### src/rtl/lcd_hd44780_pkg.sv
// Shared definitions for the HD44780-style LCD bus responder.
// Contents: captured-bus struct, responder FSM state enum, instruction
// opcode masks/values, an instruction classifier, and bus constants.
package lcd_hd44780_pkg;

  // One sample of the writer-side bus, carried through the synchroniser.
  typedef struct packed {
    logic       en;
    logic       rs;
    logic       rw;
    logic [7:0] data;
  } lcd_bus_t;

  typedef enum logic [1:0] {
    ST_UNINIT = 2'd0,
    ST_READY  = 2'd1,
    ST_BUSY   = 2'd2,
    ST_CLEAR  = 2'd3
  } lcd_state_e;

  typedef enum logic [3:0] {
    OP_NOP     = 4'd0,
    OP_CLEAR   = 4'd1,
    OP_HOME    = 4'd2,
    OP_ENTRY   = 4'd3,
    OP_DISPLAY = 4'd4,
    OP_SHIFT   = 4'd5,
    OP_FUNC    = 4'd6,
    OP_CGRAM   = 4'd7,
    OP_DDRAM   = 4'd8
  } lcd_op_e;

  localparam logic [7:0] CHAR_SPACE  = 8'h20;
  localparam int         BF_BIT      = 7;
  localparam int         FUNC_DL_BIT = 4;

  // Instruction classes: each is "highest set bit" expressed as mask/value.
  localparam logic [7:0] OP_DDRAM_MASK   = 8'h80, OP_DDRAM_VAL   = 8'h80;
  localparam logic [7:0] OP_CGRAM_MASK   = 8'hC0, OP_CGRAM_VAL   = 8'h40;
  localparam logic [7:0] OP_FUNC_MASK    = 8'hE0, OP_FUNC_VAL    = 8'h20;
  localparam logic [7:0] OP_SHIFT_MASK   = 8'hF0, OP_SHIFT_VAL   = 8'h10;
  localparam logic [7:0] OP_DISPLAY_MASK = 8'hF8, OP_DISPLAY_VAL = 8'h08;
  localparam logic [7:0] OP_ENTRY_MASK   = 8'hFC, OP_ENTRY_VAL   = 8'h04;
  localparam logic [7:0] OP_HOME_MASK    = 8'hFE, OP_HOME_VAL    = 8'h02;
  localparam logic [7:0] OP_CLEAR_MASK   = 8'hFF, OP_CLEAR_VAL   = 8'h01;

  // Classify an instruction byte by its highest set bit.
  function automatic lcd_op_e decode_op(input logic [7:0] d);
    lcd_op_e op;
    if ((d & OP_DDRAM_MASK) == OP_DDRAM_VAL) begin
      op = OP_DDRAM;
    end else if ((d & OP_CGRAM_MASK) == OP_CGRAM_VAL) begin
      op = OP_CGRAM;
    end else if ((d & OP_FUNC_MASK) == OP_FUNC_VAL) begin
      op = OP_FUNC;
    end else if ((d & OP_SHIFT_MASK) == OP_SHIFT_VAL) begin
      op = OP_SHIFT;
    end else if ((d & OP_DISPLAY_MASK) == OP_DISPLAY_VAL) begin
      op = OP_DISPLAY;
    end else if ((d & OP_ENTRY_MASK) == OP_ENTRY_VAL) begin
      op = OP_ENTRY;
    end else if ((d & OP_HOME_MASK) == OP_HOME_VAL) begin
      op = OP_HOME;
    end else if ((d & OP_CLEAR_MASK) == OP_CLEAR_VAL) begin
      op = OP_CLEAR;
    end else begin
      op = OP_NOP;
    end
    return op;
  endfunction

endpackage

### src/rtl/lcd_hd44780_responder_ddram.sv
// Character buffer (DDRAM) for the LCD responder.
// Ports:
//   clk    in         clock
//   we     in         write enable
//   waddr  in  [AW]   write address
//   wdata  in  [8]    write data
//   raddr  in  [AW]   read address
//   rdata  out [8]    mem[raddr] one cycle later; a same-cycle write to
//                     raddr returns the old contents (read-first)
// The array is deliberately not reset; contents are undefined until the
// responder's clear-fill has run.
module lcd_ddram
  #(
    parameter int DEPTH = 32,
    parameter int AW    = $clog2(DEPTH)
  )
  (
    input  logic          clk,
    input  logic          we,
    input  logic [AW-1:0] waddr,
    input  logic [7:0]    wdata,
    input  logic [AW-1:0] raddr,
    output logic [7:0]    rdata
  );

  logic [7:0] mem_q [DEPTH];
  logic [7:0] rdata_q;

  // Write port and registered read-first read port.
  always_ff @(posedge clk) begin
    if (we) begin
      mem_q[waddr] <= wdata;
    end
    rdata_q <= mem_q[raddr];
  end

  assign rdata = rdata_q;

endmodule

### src/rtl/lcd_hd44780_responder.sv
// Receiving end of an HD44780-style 8-bit LCD bus.
// Synchronises the writer's en strobe (and delays rs/rw/data to match),
// treats each synchronised falling edge of en as one transaction, decodes
// instructions and data writes, keeps cursor/display/entry flags, a DDRAM
// character buffer and a busy period.
// Ports:
//   clk, reset (async, active-high)
//   lcd_rs, lcd_rw, lcd_en, lcd_data_in   writer-side bus
//   lcd_data_out, lcd_data_oe             read-back bus (busy flag + address)
//   busy, display_on, cursor_addr         responder status
//   rd_addr / rd_char                     scanner port into DDRAM, 1-cycle latency
//   write_strobe                          pulse per accepted data write
//   protocol_err                          pulse per rejected transaction
// Build option: define LCD_READ_EN to support rs=0 rw=1 status reads;
// without it every read is rejected and the read-back bus is tied to 0.
module lcd_hd44780_responder
  import lcd_hd44780_pkg::*;
  #(
    parameter int DDRAM_DEPTH       = 32,
    parameter int CMD_BUSY_CYCLES   = 40,
    parameter int CLEAR_BUSY_CYCLES = 1500,
    parameter int AW                = $clog2(DDRAM_DEPTH)
  )
  (
    input  logic          clk,
    input  logic          reset,
    input  logic          lcd_rs,
    input  logic          lcd_rw,
    input  logic          lcd_en,
    input  logic [7:0]    lcd_data_in,
    output logic [7:0]    lcd_data_out,
    output logic          lcd_data_oe,
    output logic          busy,
    output logic          display_on,
    output logic [AW-1:0] cursor_addr,
    input  logic [AW-1:0] rd_addr,
    output logic [7:0]    rd_char,
    output logic          write_strobe,
    output logic          protocol_err
  );

  localparam int CW = $clog2(CLEAR_BUSY_CYCLES + 1);
  localparam logic [CW-1:0] CMD_LOAD   = CW'(CMD_BUSY_CYCLES - 1);
  localparam logic [CW-1:0] CLEAR_LOAD = CW'(CLEAR_BUSY_CYCLES - 1);
  // The fill runs during the first DDRAM_DEPTH cycles of the clear period,
  // i.e. while the countdown is still at or above this threshold.
  localparam logic [CW-1:0] FILL_THRESH = CW'(CLEAR_BUSY_CYCLES - DDRAM_DEPTH);
  localparam logic [AW-1:0] ONE_A       = AW'(1);

  lcd_bus_t      sync1_d, sync1_q, sync2_d, sync2_q;
  logic          en_prev_d, en_prev_q;
  lcd_state_e    state_d, state_q;
  logic [CW-1:0] cnt_d, cnt_q;
  logic [AW-1:0] fill_d, fill_q;
  logic [AW-1:0] cursor_d, cursor_q;
  logic          incr_d, incr_q;
  logic          disp_d, disp_q;
  logic          busy_d, busy_q;
  logic          strobe_d, strobe_q;
  logic          err_d, err_q;

  logic          xact_s;
  lcd_op_e       op_s;
  logic [AW-1:0] cursor_step_s;
  logic          mem_we_s;
  logic [AW-1:0] mem_waddr_s;
  logic [7:0]    mem_wdata_s;

  // Synchroniser inputs: stage 2 holds the bus as seen on the sampled edge.
  always_comb begin
    sync1_d   = '{en: lcd_en, rs: lcd_rs, rw: lcd_rw, data: lcd_data_in};
    sync2_d   = sync1_q;
    en_prev_d = sync2_q.en;
  end

  // Synchroniser and edge-detect registers.
  always_ff @(posedge clk or posedge reset) begin
    if (reset) begin
      sync1_q   <= '0;
      sync2_q   <= '0;
      en_prev_q <= 1'b0;
    end else begin
      sync1_q   <= sync1_d;
      sync2_q   <= sync2_d;
      en_prev_q <= en_prev_d;
    end
  end

  assign xact_s        = en_prev_q & ~sync2_q.en;
  assign op_s          = decode_op(sync2_q.data);
  assign cursor_step_s = incr_q ? (cursor_q + ONE_A) : (cursor_q - ONE_A);

  // Next-state: busy countdown, clear fill, transaction decode.
  always_comb begin
    state_d     = state_q;
    cnt_d       = cnt_q;
    fill_d      = fill_q;
    cursor_d    = cursor_q;
    incr_d      = incr_q;
    disp_d      = disp_q;
    strobe_d    = 1'b0;
    err_d       = 1'b0;
    mem_we_s    = 1'b0;
    mem_waddr_s = cursor_q;
    mem_wdata_s = sync2_q.data;

    case (state_q)
      ST_BUSY: begin
        if (cnt_q == '0) begin
          state_d = ST_READY;
        end else begin
          cnt_d = cnt_q - CW'(1);
        end
      end
      ST_CLEAR: begin
        if (cnt_q >= FILL_THRESH) begin
          mem_we_s    = 1'b1;
          mem_waddr_s = fill_q;
          mem_wdata_s = CHAR_SPACE;
          fill_d      = fill_q + ONE_A;
        end else begin
          fill_d = fill_q;
        end
        if (cnt_q == '0) begin
          state_d = ST_READY;
        end else begin
          cnt_d = cnt_q - CW'(1);
        end
      end
      default: begin
        cnt_d = cnt_q;
      end
    endcase

    if (xact_s) begin
      if (sync2_q.rw) begin
`ifdef LCD_READ_EN
        // Status reads are side-effect free; data reads are not supported.
        err_d = sync2_q.rs | (state_q == ST_UNINIT);
`else
        err_d = 1'b1;
`endif
      end else if (state_q == ST_UNINIT) begin
        if (!sync2_q.rs && (op_s == OP_FUNC) && sync2_q.data[FUNC_DL_BIT]) begin
          state_d = ST_READY;
        end else begin
          err_d = 1'b1;
        end
      end else if (state_q != ST_READY) begin
        // Busy: drop the write; the running countdown is left untouched.
        err_d = 1'b1;
      end else if (sync2_q.rs) begin
        state_d  = ST_BUSY;
        cnt_d    = CMD_LOAD;
        mem_we_s = 1'b1;
        strobe_d = 1'b1;
        cursor_d = cursor_step_s;
      end else begin
        state_d = ST_BUSY;
        cnt_d   = CMD_LOAD;
        case (op_s)
          OP_DDRAM: cursor_d = sync2_q.data[AW-1:0];
          OP_FUNC: begin
            if (!sync2_q.data[FUNC_DL_BIT]) begin
              // 4-bit mode is rejected outright: no busy period either.
              state_d = ST_READY;
              cnt_d   = cnt_q;
              err_d   = 1'b1;
            end else begin
              err_d = 1'b0;
            end
          end
          OP_SHIFT: begin
            if (!sync2_q.data[3]) begin
              cursor_d = sync2_q.data[2] ? (cursor_q + ONE_A) : (cursor_q - ONE_A);
            end else begin
              cursor_d = cursor_q;
            end
          end
          OP_DISPLAY: disp_d = sync2_q.data[2];
          OP_ENTRY:   incr_d = sync2_q.data[1];
          OP_HOME:    cursor_d = '0;
          OP_CLEAR: begin
            state_d  = ST_CLEAR;
            cnt_d    = CLEAR_LOAD;
            fill_d   = '0;
            cursor_d = '0;
            incr_d   = 1'b1;
          end
          default: begin
            // CGRAM address and no-op: accepted, only the busy period.
            cursor_d = cursor_q;
          end
        endcase
      end
    end else begin
      err_d = 1'b0;
    end

    busy_d = (state_d == ST_BUSY) || (state_d == ST_CLEAR);
  end

  // Responder state and registered status outputs.
  always_ff @(posedge clk or posedge reset) begin
    if (reset) begin
      state_q  <= ST_UNINIT;
      cnt_q    <= '0;
      fill_q   <= '0;
      cursor_q <= '0;
      incr_q   <= 1'b1;
      disp_q   <= 1'b0;
      busy_q   <= 1'b0;
      strobe_q <= 1'b0;
      err_q    <= 1'b0;
    end else begin
      state_q  <= state_d;
      cnt_q    <= cnt_d;
      fill_q   <= fill_d;
      cursor_q <= cursor_d;
      incr_q   <= incr_d;
      disp_q   <= disp_d;
      busy_q   <= busy_d;
      strobe_q <= strobe_d;
      err_q    <= err_d;
    end
  end

`ifdef LCD_READ_EN
  logic       oe_d, oe_q;
  logic [7:0] dout_d, dout_q;

  // Read-back drive: computed from stage 1 so the registered enable lines
  // up with the synchronised en level.
  always_comb begin
    oe_d = sync1_q.en & sync1_q.rw & ~sync1_q.rs;
    if (oe_d) begin
      dout_d         = {1'b0, 7'(cursor_q)};
      dout_d[BF_BIT] = busy_q;
    end else begin
      dout_d = 8'h00;
    end
  end

  // Read-back output registers.
  always_ff @(posedge clk or posedge reset) begin
    if (reset) begin
      oe_q   <= 1'b0;
      dout_q <= 8'h00;
    end else begin
      oe_q   <= oe_d;
      dout_q <= dout_d;
    end
  end

  assign lcd_data_oe  = oe_q;
  assign lcd_data_out = dout_q;
`else
  assign lcd_data_oe  = 1'b0;
  assign lcd_data_out = 8'h00;
`endif

  lcd_ddram #(.DEPTH(DDRAM_DEPTH), .AW(AW)) u_ddram (
    .clk   (clk),
    .we    (mem_we_s),
    .waddr (mem_waddr_s),
    .wdata (mem_wdata_s),
    .raddr (rd_addr),
    .rdata (rd_char)
  );

  assign busy         = busy_q;
  assign display_on   = disp_q;
  assign cursor_addr  = cursor_q;
  assign write_strobe = strobe_q;
  assign protocol_err = err_q;

endmodule

### config.mk
export PLATFORM = asap7
export DESIGN_NAME = lcd_hd44780_responder
export DESIGN_NICKNAME = d
export VERILOG_FILES = /design/src/rtl/lcd_hd44780_pkg.sv /design/src/rtl/lcd_hd44780_responder_ddram.sv /design/src/rtl/lcd_hd44780_responder.sv
export SDC_FILE = /design/constraint.sdc
export NUM_CORES = 1
export LEC_CHECK = 0
export BUFFER_PORTS_ARGS = -buffer_cell BUFx2_ASAP7_75t_R
export CORE_MARGIN = 1
export CORE_UTILIZATION = 25
export CORNER = TC
export CTS_CLUSTER_DIAMETER = 8
export CTS_CLUSTER_SIZE = 20
export DETAILED_ROUTE_END_ITERATION = 10
export HOLD_SLACK_MARGIN = 3.0
export PLACE_DENSITY_LB_ADDON = 0.08
export SKIP_CTS_REPAIR_TIMING = 1
export SYNTH_ARGS = -nofsm -noshare
export SYNTH_HDL_FRONTEND = slang
export SYNTH_SLANG_ARGS = --single-unit
export TNS_END_PERCENT = 50
### constraint.sdc
# times in ps, capacitances in fF
create_clock -name clk -period 970 [get_ports clk]
set_input_delay 145.5 -clock clk [delete_from_list [all_inputs] [get_ports clk]]
set_output_delay 145.5 -clock clk [all_outputs]
set_load 1 [all_outputs]
### asap7_excerpts/config.mk
# Excerpt of asap7/config.mk
# The design's config.mk overrides what is set with ?=.
export DONT_USE_CELLS          = *x1p*_ASAP7* *xp*_ASAP7*
export DONT_USE_CELLS          += SDF* ICG*
export MIN_ROUTING_LAYER       ?= M2
export MIN_CLK_ROUTING_LAYER   ?= M4
export MAX_ROUTING_LAYER       ?= M7
### asap7_excerpts/tech.lef
# Excerpt of asap7/lef/asap7_tech_1x_201209.lef
LAYER M1
  TYPE ROUTING ;
  DIRECTION VERTICAL ;
  PITCH 0.036 ;
  WIDTH 0.018 ;
END M1
LAYER M2
  TYPE ROUTING ;
  DIRECTION HORIZONTAL ;
  WIDTH 0.018 ;
  PITCH 0.045 0.036 ;
END M2
LAYER M3
  TYPE ROUTING ;
  DIRECTION VERTICAL ;
  PITCH 0.036 ;
  WIDTH 0.018 ;
END M3
LAYER M4
  TYPE ROUTING ;
  DIRECTION HORIZONTAL ;
  PITCH 0.048 ;
  WIDTH 0.024 ;
END M4
LAYER M5
  TYPE ROUTING ;
  DIRECTION VERTICAL ;
  PITCH 0.048 ;
  WIDTH 0.024 ;
END M5
LAYER M6
  TYPE ROUTING ;
  DIRECTION HORIZONTAL ;
  PITCH 0.064 ;
  WIDTH 0.032 ;
END M6
LAYER M7
  TYPE ROUTING ;
  DIRECTION VERTICAL ;
  PITCH 0.064 ;
  WIDTH 0.032 ;
  TYPE ROUTING ;
  DIRECTION VERTICAL ;
END M7
# Excerpt of asap7/lef/asap7sc7p5t_28_R_1x_220121a.lef
SITE asap7sc7p5t
  CLASS CORE ;
  SIZE 0.054 BY 0.270 ;
END asap7sc7p5t
### asap7_excerpts/setRC.tcl
# Excerpt of asap7/setRC.tcl
# Resistance in kohm and capacitance in fF, per um of wire. Final timing uses extracted values instead.
set_layer_rc -layer M2 -resistance 4.62311E-02 -capacitance 1.84542E-01
set_layer_rc -layer M3 -resistance 3.63251E-02 -capacitance 1.53955E-01
set_layer_rc -layer M4 -resistance 2.03083E-02 -capacitance 1.89434E-01
set_layer_rc -layer M5 -resistance 1.93005E-02 -capacitance 1.71593E-01
set_layer_rc -layer M6 -resistance 1.18619E-02 -capacitance 1.76146E-01
set_layer_rc -layer M7 -resistance 1.25311E-02 -capacitance 1.47030E-01
set_wire_rc -signal -resistance 3.23151E-02 -capacitance 1.73323E-01
set_wire_rc -clock -resistance 5.13971E-02 -capacitance 1.44549E-01
### asap7_excerpts/cells.lib
/* Excerpt of the cell library that the flow read, with its values unchanged. Cells: for some kinds
   of gate, the type with the most instances after synthesis (run 1). It also covers part of the
   worst setup path after synthesis (run 1). Some of that path's arcs have their delay table, in
   full. All files have the units and conditions of the first. Everything else is left out. */
/* asap7/lib/NLDM/asap7sc7p5t_AO_RVT_TT_nldm_211120.lib.gz */
library (asap7sc7p5t_AO_RVT_TT_nldm_211120) {
  delay_model : table_lookup;
  capacitive_load_unit (1,ff);
  leakage_power_unit : "1pW";
  time_unit : "1ps";
  voltage_unit : "1V";
  input_threshold_pct_fall : 50;
  input_threshold_pct_rise : 50;
  nom_temperature : 25;
  nom_voltage : 0.7;
  output_threshold_pct_fall : 50;
  output_threshold_pct_rise : 50;
  slew_lower_threshold_pct_fall : 10;
  slew_lower_threshold_pct_rise : 10;
  slew_upper_threshold_pct_fall : 90;
  slew_upper_threshold_pct_rise : 90;
  operating_conditions (PVT_0P7V_25C) {
    process : 1;
    temperature : 25;
    voltage : 0.7;
  }
  cell (AO21x1_ASAP7_75t_R) {
    area : 0.08748;
    leakage_power () {
      value : 121.333;
    }
    pin (Y) {
      direction : output;
      function : "(A1 * A2) + (B)";
    }
    pin (A1) {
      direction : input;
      capacitance : 0.556025;
    }
    pin (A2) {
      direction : input;
      capacitance : 0.57002;
    }
    pin (B) {
      direction : input;
      capacitance : 0.570737;
    }
  }
}
/* asap7/lib/NLDM/asap7sc7p5t_INVBUF_RVT_TT_nldm_220122.lib.gz */
library (asap7sc7p5t_INVBUF_RVT_TT_nldm_211120) {
  cell (INVx1_ASAP7_75t_R) {
    area : 0.04374;
    leakage_power () {
      value : 51.1588;
    }
    pin (Y) {
      direction : output;
      function : "!A";
    }
    pin (A) {
      direction : input;
      capacitance : 0.619928;
    }
  }
}
/* asap7/lib/NLDM/asap7sc7p5t_OA_RVT_TT_nldm_211120.lib.gz */
library (asap7sc7p5t_OA_RVT_TT_nldm_211120) {
  cell (OA21x2_ASAP7_75t_R) {
    area : 0.10206;
    leakage_power () {
      value : 177.822;
    }
    pin (Y) {
      direction : output;
      function : "(A1 * B) + (A2 * B)";
    }
    pin (A1) {
      direction : input;
      capacitance : 0.554684;
    }
    pin (A2) {
      direction : input;
      capacitance : 0.584891;
    }
    pin (B) {
      direction : input;
      capacitance : 0.572654;
    }
  }
}
/* asap7/lib/NLDM/asap7sc7p5t_SEQ_RVT_TT_nldm_220123.lib */
library (asap7sc7p5t_SEQ_RVT_TT_nldm_220123) {
  cell (DFFHQNx1_ASAP7_75t_R) {
    area : 0.2916;
    leakage_power () {
      value : 229.737;
    }
    pin (QN) {
      direction : output;
      function : "IQN";
    }
    pin (CLK) {
      direction : input;
      capacitance : 0.474736;
    }
    pin (D) {
      direction : input;
      capacitance : 0.558822;
    }
    ff (IQN,IQNN) {
      clocked_on : "CLK";
      next_state : "!D";
    }
  }
}
/* asap7/lib/NLDM/asap7sc7p5t_SIMPLE_RVT_TT_nldm_211120.lib.gz */
library (asap7sc7p5t_SIMPLE_RVT_TT_nldm_211120) {
  lu_table_template (delay_template_7x7_x1) {
    variable_1 : input_net_transition;
    variable_2 : total_output_net_capacitance;
  }
  cell (NAND2x1_ASAP7_75t_R) {
    area : 0.08748;
    leakage_power () {
      value : 91.2355;
    }
    pin (Y) {
      direction : output;
      function : "(!A) + (!B)";
      timing () {
        related_pin : "B";
        timing_sense : negative_unate;
        timing_type : combinational;
        cell_fall (delay_template_7x7_x1) {
          index_1 ("5, 10, 20, 40, 80, 160, 320");
          index_2 ("0.72, 1.44, 2.88, 5.76, 11.52, 23.04, 46.08");
          values ( \
            "6.5223, 8.65977, 12.8212, 21.0656, 37.5115, 70.413, 136.198", \
            "8.14373, 10.2745, 14.4145, 22.6994, 39.1016, 72.107, 137.834", \
            "10.2158, 13.1088, 17.7457, 25.9856, 42.3784, 75.3163, 141.036", \
            "12.9037, 16.8992, 23.1671, 32.7547, 49.335, 82.1571, 147.899", \
            "15.9811, 21.3879, 30.0204, 43.0511, 62.8081, 95.4389, 161.352", \
            "19.2702, 26.6206, 38.4652, 56.308, 82.4591, 122.475, 188.335", \
            "21.6028, 31.7518, 47.6553, 72.2157, 108.6, 161.703, 241.635" \
          );
        }
      }
    }
    pin (A) {
      direction : input;
      capacitance : 0.990183;
    }
    pin (B) {
      direction : input;
      capacitance : 0.990331;
    }
  }
  cell (OR3x1_ASAP7_75t_R) {
    area : 0.08748;
    pin (Y) {
      direction : output;
      function : "(A) + (B) + (C)";
      timing () {
        related_pin : "B";
        timing_sense : positive_unate;
        timing_type : combinational;
        cell_fall (delay_template_7x7_x1) {
          index_1 ("5, 10, 20, 40, 80, 160, 320");
          index_2 ("0.72, 1.44, 2.88, 5.76, 11.52, 23.04, 46.08");
          values ( \
            "27.4302, 31.0292, 36.947, 47.2419, 66.3424, 103.807, 178.462", \
            "28.5706, 32.1562, 38.094, 48.3869, 67.5059, 104.964, 179.622", \
            "30.9661, 34.5532, 40.4876, 50.7821, 69.9154, 107.366, 182.025", \
            "35.4464, 39.0772, 45.0603, 55.3883, 74.5117, 111.955, 186.613", \
            "42.1911, 46.0072, 52.2006, 62.8343, 82.1971, 119.682, 194.327", \
            "52.2049, 56.285, 62.7755, 73.5906, 93.0974, 131.046, 205.641", \
            "67.7803, 72.1708, 79.2073, 90.3937, 110.074, 147.822, 223.104" \
          );
        }
      }
    }
    pin (A) {
      direction : input;
      capacitance : 0.591509;
    }
    pin (B) {
      direction : input;
      capacitance : 0.553062;
    }
    pin (C) {
      direction : input;
      capacitance : 0.553348;
    }
  }
}
# The excerpt's cells in the synthesized netlist (run 1)
# cell_type n total_area_um2
set synth_cells_by_type {}
lappend synth_cells_by_type {DFFHQNx1 264 76.982}
lappend synth_cells_by_type {NAND2x1 246 21.520}
lappend synth_cells_by_type {AO21x1 190 16.621}
lappend synth_cells_by_type {INVx1 185 8.092}
lappend synth_cells_by_type {OA21x2 136 13.880}
lappend synth_cells_by_type {OR3x1 56 4.899}
lappend synth_cells_by_type {{types not in the excerpt (31)} 686 84.651}
lappend synth_cells_by_type {{all cells} 1763 226.646}

# Cell delays on the worst setup path before layout (run 1)
# Ideal clock, no wire load.
dict set report synth_path_start {
  kind {in2reg}
  input_arrival_ps 145.5
}
# cell_type arc edge_in_out in_slew_ps load_cap_fF arc_delay_ps
set synth_arcs {}
lappend synth_arcs {BUFx2 {A -> Y} {rise -> rise} 0.0 2.14 17.0}
lappend synth_arcs {BUFx2 {A -> Y} {rise -> rise} 13.6 5.34 28.6}
lappend synth_arcs {BUFx2 {A -> Y} {rise -> rise} 27.2 9.89 41.8}
lappend synth_arcs {NAND2x1 {B -> Y} {rise -> fall} 46.8 0.39 11.5}
lappend synth_arcs {OA211x2 {B -> Y} {fall -> fall} 13.5 0.55 35.5}
lappend synth_arcs {OR3x1 {B -> Y} {fall -> fall} 12.5 0.39 27.5}
lappend synth_arcs {OA211x2 {B -> Y} {fall -> fall} 9.9 0.55 34.3}
lappend synth_arcs {OR3x1 {B -> Y} {fall -> fall} 12.5 0.57 28.4}
lappend synth_arcs {OA21x2 {B -> Y} {fall -> fall} 11.5 0.56 17.4}
dict set report synth_capture {
  arrival_time_ps 387.6
  required_time_ps 964.3
  setup_slack_ps 576.7
}

==> summary.txt, run 1 <==
Cells and area
  – Nets: 1767
  – Multi-input gate area: 107.8 um^2
  – Non-filler instance count after layout: 2053
  – Ant diodes: 0
  – FF+latch area: 95.94 um^2
  – Utilization after layout: 26.82%
  – Fillers: 4064
  – Layout area overhead: 6.671%
  – Layout cell share with drive strength beyond 1: 23.10%
  – Fin area: 241.8 um^2

Synth
  – Compound-Gate Fraction of Synth Area: 24.81%
  – Simple-gate share of the synthesized area: 22.41%
  – Syn Inst Count: 1763
  – Synth Cell Area: 226.6 um^2
  – Post-synthesis cell type count: 37
  – Ys Warns: 1
  – Combinational family with the most area after synthesis: compound AO/OA/AOI/OAI gates
  – Xor/xnor share of the synthesized area: 0.3538%
  – Seq/Total Area, Yosys: 42.33%
  – Syn Area/Cell: 0.1286 um^2
  – Adder-cell share of the synthesized area: 0%
  – Synth Register Bits: 314

CTS
  – Later-pin clock latency in the skew report: 93 ps
  – CTS Sinks: 314
  – H-tree levels: 2
  – Clk slew on worst S/H paths: 12 ps
  – Root Buffer: BUFx8
  – CTS tree: done
  – CTS buffer count: 34
  – Longest Clk Path Bufs: 3

Floorplan
  – Die ar.: 1031 um^2
  – Total I/O pin count: 44
  – Initial Util: 25.14%
  – Core area: 901.4 um^2
  – Die Wd: 32.11 um
  – Std cell rows: 111
  – Die Y: 32.11 um

Outcome
  – Status: finished with violations
  – Failing checks: slew limit

Route
  – Residual DRC: 0
  – Initial DRC count: 407
  – WL/cell: 3.019 um
  – WL final: 6197 um
  – Post-route ant nets: 0
  – Vias: 15196
  – Routed vias/inst: 7.402
  – First-pass DRT Iterations: 5

Timing
  – Slew @ Worst Pin: 342.4 ps
  – Hold WS: 42.64 ps
  – Min Tclk post-route: 475.6 ps
  – Max-Slew Margin vs Limit: -6.996%
  – RSZ-0062 raised after global routing: no
  – Count of final hold-check violations: 0
  – Final max-slew violation count: 34
  – FMAX: 2103 MHz
  – Post-Route Setup TNS: 0 ps
  – Crit share post-route: 49.03%
  – Setup violators final: 0
  – Clock Skew: 8.847 ps

Power and ir drop
  – Leak: 216.6 nW
  – VDD IR max: 1225 uV
  – Clock Power Share: 45.6%
  – Power per cell area: 4451 nW/um^2
  – Part of the power in registers: 40.3%
  – Switching share of power: 27.11%
  – Pint: 0.7842 mW
  – Gate power share: 14.1%
  – Psw: 0.2917 mW

Global routing
  – First-pass GRT wire length: 8789 um
  – Vias in the first global route: 13220
  – Largest net degree at the start of global routing: 162
  – Congestion Overflow GR: 0
  – GRT Util Overall: 7.063%

Placed design
  – Final GP Congestion: 0.5441
  – Area after DPL: 226.3 um^2
  – PortBufs: 34
  – Detailed Place HPWL: 3769 um
  – Placed cell count: 1991

Critical path
  – Critical path peak fanout: 161
  – Crit. End Element: register
  – CP Class: primary input to register
  – CP Launch Type: primary input
  – CP Data Arrival Time: 556 ps
  – CP required: 1051 ps

Worst hold path
  – Worst min-delay path class: register to register

Run
  – Max-Cap Viols: 0
layout by cell type (no fill, tap or decap), types with 50 or more instances in the layout:
master	n
NAND2x1	246
OA21x2	136
DFFHQNx1	264
AND3x1	83
DFFASRHQNx1	50
NOR2x1	110
AO21x1	190
OR3x1	56
INVx1	183
OA211x2	123
TIEHIx1	50
through the flow:
stage | worst slack, ps | power [mW]
2_1_floorplan | 576.7 | 0.5701
3_3_place_gp | 464.5 | 0.5966
3_5_place_dp | 467.6 | 0.5964
4_1_cts | 499.4 | 1.087
5_1_grt | 471.4 | 1.108
6_report | 494.4 | 1.076
state kept, by name (all words and copies together) (netlist names):
signal         cells
busy               1
cnt_q             11
cursor_addr        5
display_on         1
en_prev_d          1
en_prev_q          1
fill_q             5
incr_q             1
protocol_err       1
state_q            1
sync1_q           11
sync2_q           10
u_ddram.mem_q    256
u_ddram.rdata      8
write_strobe       1
worst max-delay path, cell delays in order:
cell and delay [ps]:
BUFx8 30, BUFx10 76, OA211x2 80, OR3x1 31
AND3x1 18, AO21x1 27, OA21x2 26
worst paths after layout:
check	startpoint	end	slack [ps]	cells after the start
setup / recovery	rd_addr[1]	u_ddram.rdata[7]	494	7
hold / removal	sync1_q[0]	sync2_q[0]	43	1
setup reg to reg	busy	u_ddram.mem_q[1][7]	501	6
hold reg to reg	sync1_q[0]	sync2_q[0]	43	1
max in group asynchronous	reset	incr_q	783	3
min in group asynchronous	reset	cnt_q[3]	96	3
area by class of cell:
class / count / share of cell area (%)
clock buffer: 50 / 5.729
clock inverter: 12 / 0.6875
inverter: 186 / 3.383
multi-input combinational: 1110 / 44.60
sequential: 314 / 39.68
tap: 278 / 3.353
tie: 59 / 1.067
timing repair buffer: 44 / 1.502
Yosys cell counts, drive strengths merged:
cell type  count  area [um^2]
OR3           56        4.899
AND5           4       0.4666
AO222          1       0.1750
DFFASRHQN     50        18.95
AOI211         1       0.1750
AND2          21        1.837
OA211        123        14.35
AO221          4       0.5832
AOI21         35        4.082
OA31           1       0.2187
OA21         136        13.88
AND4           6       0.6124
TIELO          1      0.04374
AO21         192        16.83
INV          186        8.150
OA22           1       0.1458
OAI21         12        1.400
NAND2        252        22.39
AND3          83        7.261
TIEHI          1      0.04374
AO22          28        3.674
OR4           10        1.021
OR5           15        1.750
AO32           5       0.5832
XNOR2          5       0.8019
OR2            5       0.4374
OAI22          1       0.1458
NOR2         110        9.623
DFFHQN       264        76.98
BUF          151        14.65
NOR3           3       0.4811
metal layers:
metal	global-route usage (%)	up-vias	routed length, um
M7	0	-	0
M6	0	0	0
M5	1.229	0	116
M4	1.495	74	289
M3	13.30	507	2789
M2	18.49	8781	3001
M1	-	5834	-
power groups by stage:
stage	Combinational, mW	Clock [mW]	Sequential [mW]
6_report	0.152	0.491	0.434
5_1_grt	0.161	0.513	0.435
4_1_cts	0.153	0.500	0.434
3_5_place_dp	0.153	0	0.444
3_3_place_gp	0.153	0	0.444
2_1_floorplan	0.135	0	0.435
cells by family after synthesis:
group / after synthesis
AOI/OAI and AO/OA: 540
xor gates and xnor gates: 5
buffers and inverters: 337
DFF: 314
other: 2
and+or+nand+nor: 565
Note: power is estimated with default switching activity, not from simulation.
==> run 2: changes to the inputs <==
--- a/config.mk
+++ b/config.mk
@@ -5,6 +5,7 @@
 export SDC_FILE = /design/constraint.sdc
 export NUM_CORES = 1
 export LEC_CHECK = 0
+export ABC_AREA = 1
 export BUFFER_PORTS_ARGS = -buffer_cell BUFx2_ASAP7_75t_R
 export CORE_MARGIN = 1
 export CORE_UTILIZATION = 25
==> constraint.sdc (replaced) <==
# times in ps, capacitances in fF
create_clock -name clk -period 430 [get_ports clk]
set_input_delay 64.5 -clock clk [delete_from_list [all_inputs] [get_ports clk]]
set_output_delay 64.5 -clock clk [all_outputs]
set_load 1 [all_outputs]
==> run 2 against run 1 <==
The flow now finishes without violations. Highest routed layer unchanged. Sequential cell count unchanged. Critical path type is now register to register. Register-to-register slack worse by 480 ps. Largest cell class unchanged. Routed wire length grew 28%. Via count rose by 26%. Synthesized area rose by 29%. Largest power group unchanged. Clock-buffer cell count grew 3.
==> summary.txt, run 2 <==
Outcome
  – Status: complete, no violations

Cells and area
  – Commonest non-fill, non-tap cells in the layout: OAI21x1, INVx1, NAND2x1, NAND3x1, DFFHQNx1
  – Largest regs: u_ddram.mem_q (256), cnt_q (11), sync1_q (11)
  – Nets: 2383 (+35%)
  – FF+latch area: 95.94 um^2 (unchanged)
  – Ant diodes: 0 (unchanged)
  – Layout cell share with drive strength beyond 1: 18.92% (-4.2 points)
  – Most flop-heavy register: u_ddram.mem_q
  – Max FFs per register: 256 (unchanged)
  – Fillers: 5235 (+29%)
  – Layout area overhead: 11.42%
  – Commonest non-fill, non-tap cell in the layout: OAI21x1
  – Non-filler instance count after layout: 2710 (+32%)
  – Multi-input gate area: 161.7 um^2 (+50%)

Route
  – WL/cell: 2.926 um (-3.1%)
  – Post-route ant nets: 0 (unchanged)
  – First-pass DRT Iterations: 4 (-1)
  – M4 wire len: 331 um (+15%)
  – Wl on M2: 3604 um (+20%)
  – WL final: 7930 um (+28%)
  – Vias: 19145 (+26%)
  – WL M3: 3876 um (+39%)
  – Initial DRC count: 304 (-25%)
  – Residual DRC: 0 (unchanged)
  – Routed vias/inst: 7.065 (-4.6%)

Synth
  – Asr flop ratio synth: 15.92% (unchanged)
  – Post-synth top area cell: DFFHQNx1
  – Compound-Gate Fraction of Synth Area: 24.01% (-0.80 points)
  – Simple-gate share of the synthesized area: 30.91% (+8.5 points)
  – Syn Inst Count: 2250 (+28%)
  – Xor/xnor share of the synthesized area: 0.2190% (-0.13 points)
  – Adder-cell share of the synthesized area: 0% (unchanged)
  – Post-synthesis cell type count: 40 (+8.1%)
  – Seq/Total Area, Yosys: 32.75% (-9.6 points)
  – Count leader, synth: INVx1
  – Synth area leaders: DFFHQNx1, NAND3x1, OAI21x1, NAND2x1, DFFASRHQNx1
  – Synth top cells by count: INVx1, OAI21x1, NAND2x1
  – Post-synth top area share: 26.28% (-7.7 points)
  – Syn Area/Cell: 0.1302 um^2 (+1.3%)
  – Ys Warns: 1 (unchanged)
  – Combinational family with the most area after synthesis: simple AND/OR/NAND/NOR gates
  – Synth Cell Area: 292.9 um^2 (+29%)
  – Synth Register Bits: 314 (unchanged)
  – Top_reg_cell synth: DFFHQNx1

CTS
  – CTS tree: done
  – CTS Sinks: 314 (unchanged)
  – Root Buffer: BUFx8
  – Longest Clk Path Bufs: 3 (unchanged)
  – Clk slew on worst S/H paths: 12 ps (about the same)
  – CTS buffer count: 41 (+21%)
  – H-tree levels: 2 (unchanged)
  – Later-pin clock latency in the skew report: 95 ps (+3 ps)

Critical path
  – CP Class: register to register
  – FF-to-FF End: u_ddram.mem_q[23][7]
  – Reg-to-Reg Start: cnt_q[6]
  – CP required: 506 ps (-545 ps)
  – Critical path peak fanout: 50 (-69%)
  – CP Data Arrival Time: 488 ps (-68 ps)
  – Reg2Reg Depth: 12 (+6)
  – Crit. End Element: register
  – R2r setup slk: 18 ps (-484 ps)
  – Crit. Startpoint: cnt_q[6]
  – CP Launch Type: register

Floorplan
  – Initial Util: 25.19% (+0.048 points)
  – Die Wd: 36.23 um (+13%)
  – Std cell rows: 126 (+14%)
  – Total I/O pin count: 44 (unchanged)
  – Die Y: 36.23 um (+13%)
  – Die ar.: 1313 um^2 (+27%)
  – Core area: 1163 um^2 (+29%)

Timing
  – Slew @ Worst Pin: 153.6 ps (-188.8 ps)
  – Hold WS: 14.94 ps (-27.71 ps)
  – Post-Route Setup TNS: 0 ps (unchanged)
  – Final max-slew violation count: 0 (-100%)
  – FMAX: 2425 MHz
  – Clock Skew: 9.325 ps (+0.4780 ps)
  – Crit share post-route: 95.90%
  – Max-Slew Margin vs Limit: 52.01% (+59 points)
  – Count of final hold-check violations: 0 (unchanged)
  – Min Tclk post-route: 412.4 ps
  – Setup violators final: 0 (unchanged)
  – RSZ-0062 raised after global routing: yes

Global routing
  – First-pass GRT wire length: 11390 um (+30%)
  – GRT Util Overall: 7.229% (+0.17 points)
  – Largest net degree at the start of global routing: 65 (-60%)
  – Congestion Overflow GR: 0 (unchanged)
  – Vias in the first global route: 17484 (+32%)

Power and ir drop
  – Leak: 280.1 nW (+29%)
  – VDD IR max: 2817 uV (+130%)
  – Power per cell area: 9783 nW/um^2 (+120%)

Worst hold path
  – Worst min-delay path class: primary input to register
  – Hold Path Depth: 3 (+2)
  – Worst min-delay path endpoint: u_ddram.rdata[7]
  – Hold Path Origin: rd_addr[4]

Placed design
  – Final GP Congestion: 0.5476 (+0.64%)
  – Placed cell count: 2569 (+29%)
  – PortBufs: 34 (unchanged)
  – Detailed Place HPWL: 4948 um (+31%)

Run
  – Max-Cap Viols: 0 (unchanged)
==> run 2: cell types whose count changed in the layout (fill, tap and decap cells not counted), sizes merged, moves of 27 or more <==
cell,before,now
AND3,83,19
INV,196,343
OA211,123,0
NAND2,252,309
AO21,192,147
AOI211,1,32
OA21,136,103
OR3,56,5
OAI21,12,326
BUF,94,267
AO22,28,1
NAND3,0,274
==> run 2: worst max-delay path, cell delays in order (launching register included) <==
cell	delay (ps)
DFFASRHQNx1	74
INVx1	28
AOI21x1	15
OAI21x1	28
NAND2x2	23
BUFx3	25
NAND2x1	12
OAI21x1	22
BUFx3	30
NAND2x1	25
BUFx24	37
OAI21x1	20
NAND2x1	17
==> run 2: worst max-delay path by stage <==
stage / endpoint / slack [ps] / depth (start not counted)
after CTS: u_ddram.mem_q[30][0] / 5 / 10
final: u_ddram.mem_q[23][7] / 18 / 12
after global routing: u_ddram.mem_q[23][7] / -0.7 / 12
after global placement: u_ddram.mem_q[30][3] / 10 / 10
after floorplan: u_ddram.mem_q[13][0] / 54 / 12
after detailed placement: u_ddram.mem_q[30][3] / 10 / 10
==> run 2: cells by family (layout without fill, tap and decap cells) <==
family | count (synthesis) | in the layout
buf+inv | 531 | 618
flops | 314 | 314
simple gates | 764 | 764
compound gates | 635 | 635
xor+xnor | 4 | 4
other cells | 2 | 59
==> run 2: cell type report <==
| class | count | area share (%) |
|---|---|---|
| clock buffers | 53 | 4.726 |
| multi-input cells | 1403 | 49.54 |
| well taps | 316 | 2.823 |
| flip-flops and latches | 314 | 29.39 |
| inverters | 332 | 4.498 |
| repair buffers | 214 | 7.018 |
| clock inverters | 19 | 1.211 |
| tie cells | 59 | 0.7907 |
==> run 2: power by group <==
part / total (mW) / leakage [nW] / internal (mW) / switching (mW)
sequential: 0.983 / 66.2 / 0.935 / 0.0478
combinational: 0.939 / 186 / 0.309 / 0.630
clock: 1.27 / 27.4 / 0.792 / 0.479
==> run 2: through the flow <==
step	total power, mW	util, %	cell area (um^2)	worst slack [ps]
final	3.193	28.07	326.4	17.65
after CTS	3.163	27.53	320.1	4.546
after global routing	3.304	28.07	326.4	-0.7076
after global placement	1.889	25.86	300.7	9.807
after detailed placement	1.888	25.86	300.7	10.11
after floorplan	1.813	-	295.4	54.45
==> run 2: routing by layer <==
metal  track usage [%]  up-vias  part of all wire (%)
M1                   -     7403                     -
M2               17.94    11082                    45
M3               14.74      579                    49
M4               1.310       81                   4.2
M5              0.9706        0                   1.5
M6                   0        0                     0
M7                   0        -                     0
==> run 3: changes to the inputs <==
==> constraint.sdc (replaced) <==
# times in ps, capacitances in fF
create_clock -name clk -period 530 [get_ports clk]
set_input_delay 79.5 -clock clk [delete_from_list [all_inputs] [get_ports clk]]
set_output_delay 79.5 -clock clk [all_outputs]
set_load 1 [all_outputs]
==> run 3 against run 2 <==
Via count is 1.2% lower. Clock-buffer cell count is 7 higher. Critical path type unchanged. Routed wire length is 0.86% lower. Sequential share of layout area is 0.80 points higher. Combinational power is 28% lower.
==> summary.txt, run 3 (same netlist as run 2, synthesis figures left out) <==
Outcome
  – Status: complete, no violations

Power and ir drop
  – Psw: 0.9171 mW (-21%)
  – Pint: 1.666 mW (-18%)
  – Final Power: 2.583 mW (-19%)
  – Clock Power Share: 42.9% (+3.1 points)
  – Switching share of power: 35.50% (-0.74 points)
  – Power per cell area: 8132 nW/um^2 (-17%)
  – VDD IR max: 2896 uV (+2.8%)
  – Gate power share: 26.1% (-3.3 points)
  – Part of the power in registers: 31.0% (+0.2 points)
  – Leak: 264.6 nW (-5.5%)

Timing
  – FMAX: 2074 MHz (-14%)
  – Max-Slew Margin vs Limit: 32.35% (-20 points)
  – Final max-slew violation count: 0 (unchanged)
  – Post-Route Setup TNS: 0 ps (unchanged)
  – Crit share post-route: 90.99% (-4.9 points)
  – Clock Skew: 11.50 ps (+2.171 ps)
  – Count of final hold-check violations: 0 (unchanged)
  – Min Tclk post-route: 482.2 ps (+69.89 ps)
  – Slew @ Worst Pin: 216.5 ps (+62.90 ps)
  – RSZ-0062 raised after global routing: no
  – Setup violators final: 0 (unchanged)

Critical path
  – CP Cell Sequence: INVx4 -> AND3x2 -> NAND2x2 -> OAI21x1 -> NOR2x1 -> BUFx24 -> NAND3x1 -> NAND2x1
  – CP Launch Type: register
  – CP Class: register to register
  – Slowest-stage cell, CP: DFFASRHQNx1
  – Crit. End Element: register
  – CP max stage delay: 76 ps (+2 ps)
  – CP Data Arrival Time: 568 ps (+80 ps)
  – Critical path peak fanout: 59 (+18%)
  – CP required: 616 ps (+110 ps)

Placed design
  – PortBufs: 34 (unchanged)
  – Area after DPL: 295.7 um^2 (-1.7%)
  – Final GP Congestion: 0.5291 (-3.4%)
  – Detailed Place HPWL: 4593 um (-7.2%)

Cells and area
  – Largest regs: u_ddram.mem_q (256), cnt_q (11), sync1_q (11)
  – Layout area overhead: 8.451%
  – Ant diodes: 0 (unchanged)
  – Max FFs per register: 256 (unchanged)
  – Commonest non-fill, non-tap cell in the layout: OAI21x1
  – Fin area: 317.7 um^2 (-2.7%)
  – Nets: 2298 (-3.6%)
  – Most flop-heavy register: u_ddram.mem_q
  – Layout cell share with drive strength beyond 1: 16.00% (-2.9 points)
  – Commonest non-fill, non-tap cells in the layout: OAI21x1, INVx1, NAND2x1, NAND3x1, DFFHQNx1

Route
  – Post-route ant nets: 0 (unchanged)
  – Vias: 18923 (-1.2%)
  – WL/cell: 2.990 um (+2.2%)
  – M4 wire len: 335 um (+1.2%)
  – Initial DRC count: 220 (-28%)
  – WL final: 7862 um (-0.86%)
  – First-pass DRT Iterations: 4 (unchanged)
  – Residual DRC: 0 (unchanged)
  – Wl on M2: 3603 um (about the same)
  – WL M3: 3800 um (-2.0%)
  – Routed vias/inst: 7.198 (+1.9%)

Floorplan
  – Core area: 1163 um^2 (unchanged)
  – Die Wd: 36.23 um (unchanged)
  – Die Y: 36.23 um (unchanged)
  – Initial Util: 25.19% (unchanged)
  – Die ar.: 1313 um^2 (unchanged)
  – Total I/O pin count: 44 (unchanged)
  – Std cell rows: 126 (unchanged)

CTS
  – Root Buffer: BUFx8
  – Later-pin clock latency in the skew report: 99 ps (+4 ps)
  – Longest Clk Path Bufs: 3 (unchanged)
  – CTS Sinks: 314 (unchanged)
  – H-tree levels: 2 (unchanged)
  – CTS buffer count: 43 (+4.9%)
  – CTS tree: done
  – Clk slew on worst S/H paths: 13 ps (about the same)

Global routing
  – GRT Util Overall: 7.205% (-0.024 points)
  – Vias in the first global route: 17399 (-0.49%)
  – First-pass GRT wire length: 11360 um (-0.29%)
  – Congestion Overflow GR: 0 (unchanged)
  – Largest net degree at the start of global routing: 65 (unchanged)

Run
  – Max-Cap Viols: 0 (unchanged)

Worst hold path
  – Worst min-delay path class: primary input to register
-- run 3: changes by cell type in the layout (fill, tap and decap cells not counted), sizes merged --
| cell | previous run | this run |
|---|---|---|
| BUF | 267 | 187 |
| CKINVDC | 8 | 4 |
| INV | 343 | 346 |
-- run 3: layout make-up --
cell class	instances	area [um^2]
Fill cell	5236	845.2
Multi-Input combinational cell	1403	161.5
Sequential cell	314	95.94
Clock buffer	60	17.54
Inverter	332	14.68
Timing Repair Buffer	127	13.47
Tap cell	316	9.215
Clock inverter	18	2.741
Tie cell	59	2.581
-- run 3: final timing paths --
check                               start              endpoint  slack [ps]  cells past startpoint
max in group asynchronous           reset            sync1_q[0]         409                      4
max reg2reg                          busy  u_ddram.mem_q[25][3]          48                      8
min reg2reg                   sync1_q[10]             en_prev_d          44                      1
max                                  busy  u_ddram.mem_q[25][3]          48                      8
min                        lcd_data_in[6]            sync1_q[6]          16                      3
min in group asynchronous           reset              cnt_q[3]          18                      3
-- run 3: worst max-delay path: cells and delay by family, from the launching register on --
kind,cells,cell delay [ps]
buffers and inverters,2,69
DFF,1,76
AOI/OAI and AO/OA,1,45
and+or+nand+nor,5,221
-- run 3: per-stage QoR --
| step | setup WS, ps | hold slack (ps) | std cells | utilization (%) |
|---|---|---|---|---|
| floorplan | 154.4 | 46.63 | 2307 | - |
| global placement | 43.07 | 46.66 | 2528 | 25.43 |
| detailed placement | 40.06 | 47.15 | 2528 | 25.43 |
| CTS | 28.86 | -29.79 | 2606 | 27.17 |
| global route | 36.82 | 5.123 | 2629 | 27.32 |
| finish | 47.76 | 15.70 | 2629 | 27.32 |
-- run 3: per-layer routing --
metal | part of all wire [%] | GRT usage, %
M3 | 48 | 14.46
M7 | 0 | 0
M5 | 1.6 | 1.004
M2 | 46 | 18.08
M4 | 4.3 | 1.360
M6 | 0 | 0
-- run 3: power by group through the flow --
stage	Combinational, mW	Sequential [mW]	Clock (mW)
finish	0.674	0.801	1.11
global route	0.712	0.804	1.16
CTS	0.683	0.802	1.13
detailed placement	0.682	0.819	0
global placement	0.682	0.819	0
floorplan	0.660	0.811	0
